### config.mk
export PLATFORM = asap7
export DESIGN_NAME = ook_tx_key_ctrl
export DESIGN_NICKNAME = d
export VERILOG_FILES = /design/src/rtl/ook_tx_key_ctrl.sv
export SDC_FILE = /design/constraint.sdc
export NUM_CORES = 1
export LEC_CHECK = 0
export ABC_AREA = 1
export BUFFER_PORTS_ARGS = -buffer_cell BUFx2_ASAP7_75t_R
export CORE_UTILIZATION = 45
export CORNER = BC
export CTS_BUF_LIST = BUFx8_ASAP7_75t_R
export CTS_CLUSTER_SIZE = 30
export DETAILED_ROUTE_END_ITERATION = 16
export GPL_ROUTABILITY_DRIVEN = 0
export PLACE_DENSITY = 0.77
export SLEW_MARGIN = 20
export SYNTH_ARGS = -nofsm -noshare
export SYNTH_HDL_FRONTEND = slang
export SYNTH_SLANG_ARGS = --single-unit
export TNS_END_PERCENT = 5
### constraint.sdc
# times in ps, capacitances in fF
create_clock -name clk -period 219 [get_ports clk]
set_clock_uncertainty 15 [all_clocks]
set_input_delay 54.75 -clock clk [delete_from_list [all_inputs] [get_ports clk]]
set_output_delay 54.75 -clock clk [all_outputs]
set_load 0.5 [all_outputs]
### src/rtl/ook_tx_key_ctrl.sv
// Key-driven transmit sequencer for the OOK frame transmitter: start/stop and
// rate keys in, one-cycle frame requests out, with busy/done handshake checking.
module ook_tx_key_ctrl #(
    parameter int GAP_CYCLES  = 62500,  // >= 2
    parameter int ACK_TIMEOUT = 16,     // >= 2
    parameter int NUM_RATES   = 4,      // 2..4
    parameter int CNT_W       = 16
) (
    input  logic             clk,
    input  logic             rst_n,
    input  logic             start_key_pulse,
    input  logic             mode_key_pulse,
    input  logic             cont_en,
    input  logic             tx_busy,
    input  logic             tx_done,
    output logic             tx_start,
    output logic [1:0]       rate_sel,
    output logic             ctrl_active,
    output logic [CNT_W-1:0] frame_cnt,
    output logic             err
);

    localparam int TMR_MAX = (GAP_CYCLES > ACK_TIMEOUT) ? GAP_CYCLES : ACK_TIMEOUT;
    localparam int TMR_W   = (TMR_MAX > 2) ? $clog2(TMR_MAX) : 1;

    // Both timers count from 0 in the first cycle of their state. The request
    // cycle counts toward the ack window and the done cycle toward the gap, so
    // each terminal value sits two below the parameter.
    localparam logic [TMR_W-1:0] GAP_LAST  = TMR_W'(GAP_CYCLES - 2);
    localparam logic [TMR_W-1:0] ACK_LAST  = TMR_W'(ACK_TIMEOUT - 2);
    localparam logic [1:0]       RATE_LAST = 2'(NUM_RATES - 1);

    typedef enum logic [2:0] {
        S_IDLE,
        S_REQ,
        S_WAIT_ACK,
        S_TX,
        S_GAP
    } state_t;

    state_t           state_q, state_d;
    logic [TMR_W-1:0] timer_q, timer_d;
    logic             cont_q, cont_d;
    logic             stop_req_q, stop_req_d;
    logic [1:0]       rate_q, rate_d;
    logic [CNT_W-1:0] cnt_q, cnt_d;
    logic             err_q, err_d;
    logic             tx_start_q;
    logic             active_q;

    always_comb begin
        // NOTE: every variable gets a default first so no path through the case infers a latch.
        state_d    = state_q;
        timer_d    = timer_q;
        cont_d     = cont_q;
        stop_req_d = stop_req_q;
        rate_d     = rate_q;
        cnt_d      = cnt_q;
        err_d      = err_q;

        case (state_q)
            S_IDLE: begin
                if (mode_key_pulse) begin
                    rate_d = (rate_q == RATE_LAST) ? 2'd0 : rate_q + 2'd1;
                end
                if (start_key_pulse) begin
                    state_d    = S_REQ;
                    cont_d     = cont_en;
                    err_d      = 1'b0;
                    stop_req_d = 1'b0;
                end
            end
            S_REQ: begin
                if (start_key_pulse) stop_req_d = 1'b1;
                state_d = S_WAIT_ACK;
                timer_d = '0;
            end
            S_WAIT_ACK: begin
                if (start_key_pulse) stop_req_d = 1'b1;
                if (tx_busy) begin
                    state_d = S_TX;
                end else if (timer_q == ACK_LAST) begin
                    err_d   = 1'b1;
                    state_d = S_IDLE;
                end else begin
                    timer_d = timer_q + TMR_W'(1);
                end
            end
            S_TX: begin
                if (start_key_pulse) stop_req_d = 1'b1;
                if (tx_done) begin
                    cnt_d   = cnt_q + CNT_W'(1);
                    timer_d = '0;
                    // A stop arriving with the done pulse must also end the run.
                    if (cont_q && !stop_req_q && !start_key_pulse) state_d = S_GAP;
                    else                                             state_d = S_IDLE;
                end
            end
            S_GAP: begin
                if (stop_req_q || start_key_pulse) begin
                    state_d = S_IDLE;
                end else if (timer_q == GAP_LAST) begin
                    state_d = S_REQ;
                end else begin
                    timer_d = timer_q + TMR_W'(1);
                end
            end
            default: state_d = S_IDLE;
        endcase
    end

    // NOTE: state uses non-blocking assignments so every register samples pre-edge values.
    always_ff @(posedge clk or negedge rst_n) begin
        if (!rst_n) begin
            state_q    <= S_IDLE;
            timer_q    <= '0;
            cont_q     <= 1'b0;
            stop_req_q <= 1'b0;
            rate_q     <= 2'd0;
            cnt_q      <= '0;
            err_q      <= 1'b0;
            tx_start_q <= 1'b0;
            active_q   <= 1'b0;
        end else begin
            state_q    <= state_d;
            timer_q    <= timer_d;
            cont_q     <= cont_d;
            stop_req_q <= stop_req_d;
            rate_q     <= rate_d;
            cnt_q      <= cnt_d;
            err_q      <= err_d;
            // Decoded from next state so the flags line up with the state they describe.
            tx_start_q <= (state_d == S_REQ);
            active_q   <= (state_d != S_IDLE);
        end
    end

    assign tx_start    = tx_start_q;
    assign rate_sel    = rate_q;
    assign ctrl_active = active_q;
    assign frame_cnt   = cnt_q;
    assign err         = err_q;

endmodule

Word-level counts from Yosys, hierarchy flattened --
Index checks and enable logic that the tools add are counted.
Word-level totals: memories kept 0, output and inout bits 21, ROM bits 0, flip-flop bits (word level) 42, bits in latches 0, logic and storage cells 66, memory bits (writable) 0, input port bits 7
Cells by class: multiplexer cells 21, bitwise gates (word level) 0, add/sub/neg operators 3, equal/unequal tests 16, reductions and logical operators 17, divide/modulo/power cells 0, $mul 0, magnitude comparators 0, shifts and indexed selects 0
Operator list (count):
- 16-bit 2-to-1 mux | 5
- 16-bit case mux with 4 select lines | 1
- 16-bit by 1-bit adder with 16-bit output, second input constant | 2
- 3-bit 2-to-1 mux | 7
- 16-bit == test, second input constant | 1
- 16-bit by 4-bit == test with 1-bit output, second input constant | 1
- 3-bit case mux with 5 select lines | 1
- 2-bit != test, second input constant | 7
- 3-bit by 1-bit == test with 1-bit output, second input constant | 2
- 3-bit by 2-bit == test with 1-bit output, second input constant | 2
- 2-bit AND reduction | 3
- 6-bit AND reduction | 1
- 1-bit 2-to-1 mux | 4
- 1-bit case mux with 2 select lines | 2
- 4-bit AND reduction | 1
- 2-bit nonzero test | 2
- 4-bit nonzero test | 1
- 3-bit == test, second input constant | 1
- 3-bit logical NOT | 1
- 3-bit AND reduction | 1
- 3-bit nonzero test | 1
- 3-bit OR reduction | 1
- 2-bit by 1-bit adder with 2-bit output, second input constant | 1
- 2-bit == test, second input constant | 1
- other kinds (5) | 7

Logic depth before layout (Yosys ltp) --
Gate-level depths: netlist of run 1.
depth in word-level cells 7, gate-level depth with buffers 10

Least setup slack after synthesis of run 1 --
OpenSTA, ideal clock, no wires.
path kind register -> register, start register state_q[2], end register timer_q[6], buffers on the path 1, path slack -9.6 ps, arrival time 199.1 ps, setup time 14.5 ps, required time 189.5 ps, stages on the path, launching flop included 10, cells stage by stage DFFASRHQNx1 INVx4 NOR2x2 NAND2x1 INVx3 AOI21x1 NAND2x2 BUFx12f OAI21x1 AND2x4
Between the ends: longest elaborated chain between the ends 3, elaborated cells between the ends (all ways) 12, classes of those cells eq/ne: 9; mux: 1; reduce/logical: 2
Ends and longest elaborated chain:
- start: declaration | line 41 | state_t state_q, state_d;
- start signal: assignment | line 125 | state_q <= state_d;
- 3-bit == test, or another cell as far along | line 61 | case (state_q)
- 4-bit nonzero test (no line) / 2-bit != test (equally long branches)
- 6-bit AND reduction (no line)
- end signal: assignment | line 126 | timer_q <= timer_d;
- end: declaration | line 42 | logic [TMR_W-1:0] timer_q, timer_d;
Several ways; a longest one is shown, not always the timed one. A chain may end at the register's enable or synchronous reset.

Worst setup path after layout of run 1 --
start register timer_q[5], end register timer_q[15]
Between the ends: longest elaborated chain between the ends 4, elaborated cells between the ends (all ways) 11, classes of those cells add/sub: 1; eq/ne: 4; mux: 5; reduce/logical: 1
Ends and longest elaborated chain (line):
- 16-bit by 1-bit adder with 16-bit output | 86, 105
- 16-bit 2-to-1 mux, on equally long branches | 102, 82
- 16-bit 2-to-1 mux, on equally long branches | 100, 80
- 16-bit case mux with 4 select lines | 61
Several ways; a longest one is shown, not always the timed one. The select of a mux whose other input is x is not followed.

==> impl_results.md, run 1 <==
- Final Max Slew Viols: 0
- Minimum clock period after layout: around 220 ps
- Final std cells w/o fill: 478
- Top cell type's share of synthesized area: 0.392
- Syn Inst Count: roughly 300
- Critical Path AT: between 200 and 250 ps
- Post-route design area: 50.6 sq um
- Reg2Reg Depth: 11
- CTS sink cnt: 42
- CTS H-tree depth: 2
- P per Cell Area: 25700 mW/mm^2
- Actual slew at the worst max-slew pin: between 70 and 80 ps
- Cell Int Power: slightly below 800 uW
- Max cap viols: 0
- Vias per inst: ~5.8
- Setup violations, final: 0
- I/O Buffers: 27
- Nets: 416
- Top_reg_cell synth: DFFASRHQNx1
- Register area share after synthesis: 0.392
- Critical R2R Launch: timer_q[5]
- Outcome: finished, final reports clean
- Worst skew pair latency: approximately 37 ps
- Core area: a little under 90 sq um
- Async set-reset flop share out of synthesis: 1.00
- Reg-to-reg slack, setup: ~1.8 ps
- Post-Route Utilization: 0.584
- Hold/Removal Path Class: primary input to async pin
- Net Sw Frac: 0.406
- DRC viols: 0
- CP Max Fanout: 7
- Die area: ~130 sq um
- Cts hold-fix bufs: 0
- Post-route ant nets: 0
- Initial cell density of the core: 0.468
- Combinational group share of total power: 0.540
- Drt first pass iters: 3
- Worst Path Required: between 200 and 250 ps
- WL final: ~690 microns
- Chip Width: ~11 microns
- DP Cell Count: approximately 460
- Clock share of power: 0.178
- FP Rows: 34
- Fillers: 434
- I/O pin cnt: 28
- Leak pwr: 0.0287 uW
- Synth area leaders: DFFASRHQNx1 39%, NAND2x1 8.6%, NOR2x1 8.4%
- FF+latch count, synth: 42
- Net Sw Power: between 500 and 600 uW
- Max_slew headroom: 0.764
- Post-placement cell area: between 40 and 50 sq um
- Number of global-route vias before repair: about 2600
- Register clock-pin slew on the reported worst setup and hold paths: approximately 13 ps
- Initial detailed-routing violation count: 63
- Drt wl/cell: between 1 and 1.5 microns
- Synth warnings: 1
- CTS tree: done
- Critical path class: flop to flop
- Via count: roughly 2800
- Cell area after synthesis: ~41 sq um
- First-pass GRT wire length: 1170 microns
- Worst R2R End: timer_q[15]
- Clock buffer depth: 2
- Synthesis-to-layout area growth: 24.7%
- Yosys top cell by area: DFFASRHQNx1
- Die Ht: between 10 and 15 microns
- Clk root buf: BUFx8
- TritonCTS Buffers: 5
- Share of post-route cells with drive strength above 1: 0.322
- Largest net degree at the start of global routing: 24
- DP HPWL: 545 microns
- Grt total ovfl: 0
- Peak VDD IR: 7770 uV
- Number of diodes: 0
- Sequential share of power: 0.282
- Final hold viol count: 0
- RSZ-0062 raised after global routing: yes
- Crit. End Element: flop
- GRT Total Usage: 0.0657
- Fmax: 4.60 GHz
- Setup crit start kind: flop
- Distinct cell type count after synthesis: 29
- Period utilization: 0.992
- Post-Syn Area per Cell: ~0.14 sq um
## repair_timing
action / CTS / global route
setup buffers: 3 / 3
endpoints found under the setup margin: 5 / 16
gates cloned: 1 / 0
resized for setup: 0 / 3
pin swaps: 3 / 4
## metrics by stage
stage / total power (uW) / worst slack, ps / setup TNS, ps / hold slack [ps]
global route: 1340 / -7.86 / -48.7 / 14.7
CTS: 1280 / 0.992 / 0 / 14.5
global placement: 1020 / -0.287 / -0.287 / 27.4
floorplan: 886 / -9.53 / -39.5 / 22.8
finish: 1300 / 1.79 / 0 / 12.5
detailed placement: 1030 / 0.153 / 0 / 27.8
## how the worst max path moves through the flow
stage,startpoint,cells past startpoint,endpoint,slack [ps]
after floorplan,state_q[2],9,timer_q[6],-10
after CTS,timer_q[5],11,timer_q[15],1
after global placement,timer_q[5],10,timer_q[6],-0.3
after global routing,timer_q[5],11,timer_q[15],-8
final,timer_q[5],11,timer_q[15],2
after detailed placement,timer_q[5],10,timer_q[6],0.2
## layout make-up
class / count / area (sq um) / share of cell area
clock inverters: 2 / 0.146 / 0.00288
inverters: 50 / 2.35 / 0.0464
flip-flops and latches: 42 / 15.9 / 0.314
repair buffers: 68 / 5.77 / 0.114
clock buffers: 6 / 1.05 / 0.0207
multi-input cells: 200 / 21.6 / 0.426
well taps: 68 / 1.98 / 0.0392
tie cells: 42 / 1.84 / 0.0363
## flip-flops by register name, summed over array words and instances (netlist names)
name	flops
tx_start	1
ctrl_active	1
frame_cnt	16
cont_q	1
rate_sel	2
timer_q	16
err	1
state_q	3
stop_req_q	1
## critical path: stages, from the launching register on
cell	delay, ps
DFFASRHQNx1	51
INVx1	13
NAND2x1	11
NOR2x1	11
NAND2x1	13
OAI21x1	14
NAND2x2	13
NAND2x2	14
BUFx6f	19
OAI21x1	10
NAND2x1	8
NOR2x1	8
## layout by cell type, fill, tap and decap left out
| cell type | n |
|---|---|
| AND2x4 | 3 |
| AND4x1 | 2 |
| OR3x1 | 2 |
| AND3x1 | 9 |
| OR4x1 | 1 |
| BUFx8 | 6 |
| NOR2x1 | 39 |
| INVx3 | 3 |
| NOR3x1 | 5 |
| NAND3x1 | 10 |
| NOR2x2 | 4 |
| AND2x2 | 9 |
| INVx1 | 42 |
| DFFASRHQNx1 | 42 |
| XOR2x2 | 17 |
| TIEHIx1 | 42 |
| AO21x1 | 16 |
| BUFx3 | 36 |
| OA21x2 | 3 |
| INVx4 | 1 |
| AO21x2 | 4 |
| OAI21x1 | 20 |
| AOI21x1 | 8 |
| NAND2x2 | 6 |
| INVx2 | 6 |
| OR5x1 | 1 |
| BUFx6f | 4 |
| BUFx2 | 28 |
| OR2x2 | 2 |
| NAND2x1 | 39 |
## power groups by stage
stage	combinational, uW	clock, uW	sequential [uW]
after floorplan	516	0	370
after global placement	650	0	370
after detailed placement	654	0	371
after CTS	679	235	366
after global routing	733	241	370
final	701	232	366
## Yosys cell counts (4+ instances only)
cell / number
NOR2x1: 39
AO21x2: 4
DFFASRHQNx1: 42
OAI21x1: 20
NOR2x2: 4
AOI21x1: 8
NAND2x1: 40
NAND3x1: 10
AND2x2: 10
NAND2x2: 5
NOR3x1: 5
INVx2: 5
XOR2x2: 17
AND3x1: 9
AO21x1: 16
INVx1: 43
## logic make-up (layout without fill, tap and decap cells)
logic type                Yosys count  count (layout)  share of synthesized area
DFF                                42              42                      0.392
AOI/OAI and AO/OA                  51              51                      0.132
and+or+nand+nor                   132             132                      0.329
xor gates and xnor gates           17              17                     0.0671
other                               1              42                    0.00108
buffers and inverters              56             126                     0.0783
## metal layers
| metal | wire length [microns] | vias to the layer above | track usage |
|---|---|---|---|
| M1 | - | 1103 | - |
| M2 | 265 | 1518 | 0.154 |
| M3 | 356 | 127 | 0.138 |
| M4 | 55 | 20 | 0.0140 |
| M5 | 14 | 0 | 0.0142 |
| M6 | 0 | 0 | 0 |
| M7 | 0 | - | 0 |
(Power assumes the default switching activity.)
==> run 2: changes to the inputs <==
==> constraint.sdc (replaced) <==
# times in ps, capacitances in fF
create_clock -name clk -period 180 [get_ports clk]
set_clock_uncertainty 15 [all_clocks]
set_input_delay 45 -clock clk [delete_from_list [all_inputs] [get_ports clk]]
set_output_delay 45 -clock clk [all_outputs]
set_load 0.5 [all_outputs]
==> run 2 against run 1 <==
  * The run now ends with negative setup slack unresolved
  * First-iteration DRC count shrank 1.6%
  * Via count rose by 6.6%
  * Sequential power rose by 17%
  * Cell count rose by 9.2%
  * Worst hold slack got worse by 8.5 ps
  * Global-route usage is 0.51 points higher
  * Register-to-register slack got worse by 37 ps
  * Routed wire length grew 8.8%
  * Count of clock-buffer cells in the layout unchanged
  * Design area grew 10%
  * Critical path type unchanged
  * Largest cell class unchanged
  * Highest routed layer unchanged
==> impl_results.md, run 2 (synthesized netlist as in run 1, its figures left out) <==
- Setup ws final: -34.8 ps (was 1.79 ps)
- Pre-CTS setup slack: -30.0 ps (was 0.153 ps)
- TritonCTS Buffers: 5 (unchanged)
- CP Max Fanout: 6 (was 7)
- Critical path class: flop to flop (unchanged)
- Actual slew at the worst max-slew pin: 85.1 ps (was 75.7 ps)
- Number of global-route vias before repair: 2880 (was 2622)
- P per Cell Area: 30900 mW/mm^2 (was 25700 mW/mm^2)
- Net Sw Power: 693 uW (was 527 uW)
- Die Ht: 11.5 microns (unchanged)
- Initial detailed-routing violation count: 62 (was 63)
- Crit. End Element: flop (unchanged)
- Peak VDD IR: 10300 uV (was 7770 uV)
- Most common cell after layout, fill and taps aside: BUFx3
- FP Rows: 34 (unchanged)
- Drt wl/cell: 1.44 microns (was 1.45 microns)
- Sum Neg Setup Slack: -640 ps (was 0 ps)
- Clk root buf: BUFx8 (unchanged)
- Sequential share of power: 0.250 (was 0.282)
- First-pass GRT wire length: 1270 microns (was 1170 microns)
- Grt total ovfl: 0 (unchanged)
- Combinational group share of total power: 0.587 (was 0.540)
- Failing checks: negative setup slack
- Post-route design area: 55.7 sq um (was 50.6 sq um)
- Most frequent cells in the layout: 84 x BUFx3, 42 x DFFASRHQNx1, 42 x TIEHIx1 (was 42 x INVx1, 42 x DFFASRHQNx1, 42 x TIEHIx1)
- Largest net degree at the start of global routing: 43 (was 24)
- GRT Total Usage: 0.0708 (was 0.0657)
- Worst skew pair latency: 37 ps (about the same)
- Period utilization: 1.19 (was 0.992)
- Fmax: 4.66 GHz (was 4.60 GHz)
- I/O Buffers: 27 (unchanged)
- Cell Int Power: 1030 uW (was 772 uW)
- Post-placement cell area: 51.9 sq um (was 48.7 sq um)
- CTS sink cnt: 42 (unchanged)
- Max layer used: M5 (unchanged)
- I/O pin cnt: 28 (unchanged)
- Reg-to-reg slack, setup: -35 ps (was 2 ps)
- Die area: 132 sq um (unchanged)
- WL M4: 56 microns (was 55 microns)
- Post-route ant nets: 0 (unchanged)
- Chip Width: 11.5 microns (unchanged)
- Max_slew headroom: 0.734 (was 0.764)
- Number of diodes: 0 (unchanged)
- DP HPWL: 578 microns (was 545 microns)
- DRC viols: 0 (unchanged)
- Routed wl M3: 411 microns (was 356 microns)
- Net Sw Frac: 0.403 (was 0.406)
- Setup violations, final: 32 (was 0)
- WL final: 752 microns (was 691 microns)
- Nets: 460 (was 416)
- Minimum clock period after layout: 215 ps (was 217 ps)
- Synthesis-to-layout area growth: 37.2% (was 24.7%)
- Via count: 2950 (was 2768)
- RSZ-0062 raised after global routing: yes (unchanged)
- Worst Path Required: 188 ps (was 227 ps)
- Clock share of power: 0.163 (was 0.178)
- Register clock-pin slew on the reported worst setup and hold paths: 13 ps (about the same)
- Max cap viols: 0 (unchanged)
- Share of post-route cells with drive strength above 1: 0.438 (was 0.322)
- CTS H-tree depth: 2 (unchanged)
- CTS tree: done (unchanged)
- Critical Path AT: 223 ps (was 225 ps)
- Setup crit start kind: flop (unchanged)
- Vias per inst: 5.65 (was 5.79)
- DRT M2 WL: 271 microns (was 265 microns)
- Hold/Removal Path Class: primary input to async pin (unchanged)
- Drt first pass iters: 3 (unchanged)
- Final hold viol count: 0 (unchanged)
- Hold WS: 4.04 ps (was 12.5 ps)
- Outcome: finished, violations left (was finished, final reports clean)
- Clock buffer depth: 2 (unchanged)
- Initial cell density of the core: 0.468 (unchanged)
- Design Power: 1720 uW (was 1300 uW)
- Leak pwr: 0.0352 uW (was 0.0287 uW)
- Final Max Slew Viols: 0 (unchanged)
- Core area: 86.8 sq um (unchanged)
- Fillers: 404 (was 434)
==> run 2: critical path, cell delays in order, from the launching register on <==
cell,delay (ps)
DFFASRHQNx1,52
INVx2,12
NAND2x2,10
NOR2x1,10
NAND2x1,15
OAI21x1,14
NAND2x2,13
NAND2x2,13
BUFx6f,18
OAI21x1,11
NAND2x1,9
NOR2x1,8
==> run 2: layout make-up <==
type                       instances  area (sq um)  area share
sequential                        42          15.9       0.286
tie                               42          1.84      0.0330
tap                               68          1.98      0.0356
clock inverter                     2         0.146     0.00262
multi-input combinational        200          22.4       0.402
clock buffer                       6          1.05      0.0188
inverter                          50          2.55      0.0458
timing repair buffer             112          9.84       0.177
==> run 2: repair_timing <==
action                                  4_1_cts  5_1_grt
endpoints found under the setup margin       44       47
setup buffers                                10        4
hold buffers                                  0        0
pin swaps                                    15       11
gates resized for setup                      19       18
==> run 2: final timing paths <==
path | start | to | depth (start not counted)
min in group clk | cont_en | cont_q | 3
worst max register to register | timer_q[12] | timer_q[1] | 11
worst min-delay path | rst_n | frame_cnt[5] | 2
worst min register to register | err | err | 2
max in group asynchronous | rst_n | state_q[2] | 2
worst max-delay path | timer_q[12] | timer_q[1] | 11
==> run 2: stage by stage <==
stage,util,std cells
floorplan,-,340
global placement,0.599,500
detailed placement,0.599,500
CTS,0.631,518
global route,0.642,522
finish,0.642,522
==> run 2: routing by layer <==
metal | GRT usage | vias to the layer above
M1 | - | 1189
M2 | 0.156 | 1619
M3 | 0.159 | 125
M4 | 0.0161 | 17
M5 | 0.0111 | 0
M6 | 0 | 0
M7 | 0 | -
==> run 2: power by group through the flow <==
stage	registers [uW]	logic, uW	clock network [uW]
3_3_place_gp	434	917	0
3_5_place_dp	435	926	0
2_1_floorplan	450	628	0
4_1_cts	429	986	284
6_report	430	1010	280
5_1_grt	434	1050	292
==> run 3: changes to the inputs <==
--- a/config.mk
+++ b/config.mk
@@ -13,7 +13,7 @@
 export CTS_CLUSTER_SIZE = 30
 export DETAILED_ROUTE_END_ITERATION = 16
 export GPL_ROUTABILITY_DRIVEN = 0
-export PLACE_DENSITY = 0.77
+export PLACE_DENSITY = 0.75
 export SLEW_MARGIN = 20
 export SYNTH_ARGS = -nofsm -noshare
 export SYNTH_HDL_FRONTEND = slang
==> constraint.sdc (replaced) <==
# times in ps, capacitances in fF
create_clock -name clk -period 275 [get_ports clk]
set_clock_uncertainty 15 [all_clocks]
set_input_delay 68.75 -clock clk [delete_from_list [all_inputs] [get_ports clk]]
set_output_delay 68.75 -clock clk [all_outputs]
set_load 0.5 [all_outputs]
==> run 3 against run 2 <==
  * Largest cell class unchanged
  * Routed wire length is 12% lower
  * Utilization down 9.8 points
  * Critical path depth down 2
  * Non-clock buffer count shrank 79
  * The flow now finishes without violations
  * Worst setup slack better by 57 ps
  * Flip-flop and latch count unchanged
==> impl_results.md, run 3 (synthesized netlist as in run 1, its figures left out) <==
- Outcome: finished, final reports clean (was finished, violations left)
- Die area: 132 sq um (unchanged)
- Number of diodes: 0 (unchanged)
- Grt total ovfl: 0 (unchanged)
- Leak pwr: 0.0245 uW (was 0.0352 uW)
- CTS sink cnt: 42 (unchanged)
- Worst skew pair latency: 37 ps (about the same)
- I/O Buffers: 27 (unchanged)
- Setup violations, final: 0 (was 32)
- Synthesis-to-layout area growth: 16.3% (was 37.2%)
- Hold/Removal Path Class: flop to flop (was primary input to async pin)
- Design Power: 938 uW (was 1720 uW)
- First-pass GRT wire length: 1120 microns (was 1270 microns)
- Max_slew headroom: 0.545 (was 0.734)
- Largest net degree at the start of global routing: 43 (unchanged)
- Post-route ant nets: 0 (unchanged)
- Clock buffer depth: 2 (unchanged)
- WL final: 659 microns (was 752 microns)
- Final hold viol count: 0 (unchanged)
- Core area: 86.8 sq um (unchanged)
- I/O pin cnt: 28 (unchanged)
- Worst Path Required: 284 ps (was 188 ps)
- Register clock-pin slew on the reported worst setup and hold paths: 14 ps (was 13 ps)
- Clk root buf: BUFx8 (unchanged)
- Critical Path AT: 261 ps (was 223 ps)
- Chip Width: 11.5 microns (unchanged)
- Drt wl/cell: 1.49 microns (was 1.44 microns)
- Nets: 381 (was 460)
- Post-route design area: 47.2 sq um (was 55.7 sq um)
- Drt first pass iters: 3 (unchanged)
- DP HPWL: 518 microns (was 578 microns)
- Sum Neg Setup Slack: 0 ps (was -640 ps)
- CP Max Fanout: 13 (was 6)
- Critical path class: flop to flop (unchanged)
- CTS tree: done (unchanged)
- Vias per inst: 5.85 (was 5.65)
- Final Max Slew Viols: 0 (unchanged)
- Number of global-route vias before repair: 2540 (was 2880)
- P per Cell Area: 19900 mW/mm^2 (was 30900 mW/mm^2)
- Period utilization: 0.918 (was 1.19)
- Setup crit start kind: flop (unchanged)
- Actual slew at the worst max-slew pin: 146 ps (was 85.1 ps)
- Die Ht: 11.5 microns (unchanged)
- Share of post-route cells with drive strength above 1: 0.253 (was 0.438)
- TritonCTS Buffers: 5 (unchanged)
- Cts hold-fix bufs: 0 (unchanged)
- Crit. End Element: flop (unchanged)
- Peak VDD IR: 5390 uV (was 10300 uV)
- Max cap viols: 0 (unchanged)
- GRT Total Usage: 0.0631 (was 0.0708)
- CTS H-tree depth: 2 (unchanged)
- Initial detailed-routing violation count: 64 (was 62)
- Post-CTS Setup Bufs: 0 (was 10)
- Minimum clock period after layout: 252 ps (was 215 ps)
- FP Rows: 34 (unchanged)
- DRC viols: 0 (unchanged)
- Most frequent cells in the layout: 43 x INVx1, 42 x DFFASRHQNx1, 42 x TIEHIx1 (was 84 x BUFx3, 42 x DFFASRHQNx1, 42 x TIEHIx1)
- Cts repair resizes: 0 (was 19)
- Fillers: 455 (was 404)
- Fmax: 3.96 GHz (was 4.66 GHz)
- Via count: 2592 (was 2950)
- Post-placement cell area: 46.0 sq um (was 51.9 sq um)
- Initial cell density of the core: 0.468 (unchanged)
- Most common cell after layout, fill and taps aside: INVx1 (was BUFx3)
- RSZ-0062 raised after global routing: no (was yes)
==> run 3: cell count changes in the layout (fill, tap and decap cells not counted), moves of 4 or more <==
cell     before  now
NAND2x1      36   40
BUFx2        21   27
BUFx6f        5    0
BUFx3        84    6
NOR2x1       35   39
INVx1        30   43
NAND2x2       9    5
INVx3         5    1
NOR2x2        8    4
INVx2        16    6
==> run 3: stage by stage <==
stage	setup slack (ps)	hold WS, ps	cells	utilization
after floorplan	46.4	25.8	340	-
after global placement	25.5	27.3	435	0.531
after detailed placement	22.6	28.1	435	0.531
after CTS	23.9	28.3	443	0.544
after global routing	14.2	29.7	443	0.544
final	22.6	27.9	443	0.544
==> run 3: worst paths after layout <==
kind,slack (ps),start,to,depth (start not counted)
max,23,timer_q[6],timer_q[8],9
min,28,frame_cnt[6],frame_cnt[6],1
max reg2reg,23,timer_q[6],timer_q[8],9
min reg2reg,28,frame_cnt[6],frame_cnt[6],1
max in group asynchronous,176,rst_n,state_q[0],1
min in group asynchronous,45,rst_n,frame_cnt[6],1
==> run 3: per-layer routing <==
metal / wire length (microns) / up-vias / share of wire / GRT usage
M7: 0 / - / 0 / 0
M6: 0 / 0 / 0 / 0
M5: 20 / 0 / 0.030 / 0.0185
M4: 53 / 22 / 0.080 / 0.0170
M3: 338 / 105 / 0.51 / 0.131
M2: 248 / 1432 / 0.38 / 0.142
M1: - / 1033 / - / -
==> run 3: final cells by class <==
type,count,area (sq um),area share
Tap cell,68,1.98,0.0420
Clock inverter,2,0.146,0.00309
Multi-Input combinational cell,200,21.5,0.454
Sequential cell,42,15.9,0.337
Tie cell,42,1.84,0.0389
Inverter,50,2.33,0.0494
Clock buffer,6,1.05,0.0222
Timing Repair Buffer,33,2.49,0.0528
==> run 3: worst max-delay path, stage by stage, from the launching register on <==
cell	delay, ps
DFFASRHQNx1	58
NAND2x1	22
NOR2x2	13
NAND2x1	10
NOR2x1	16
AOI21x1	25
NAND2x2	25
BUFx3	28
NOR2x1	9
AO21x1	12
==> run 3: power breakdown <==
group	switching (uW)	internal (uW)	total [uW]
clock	84.0	102	186
combinational	260	191	451
sequential	53.8	247	301
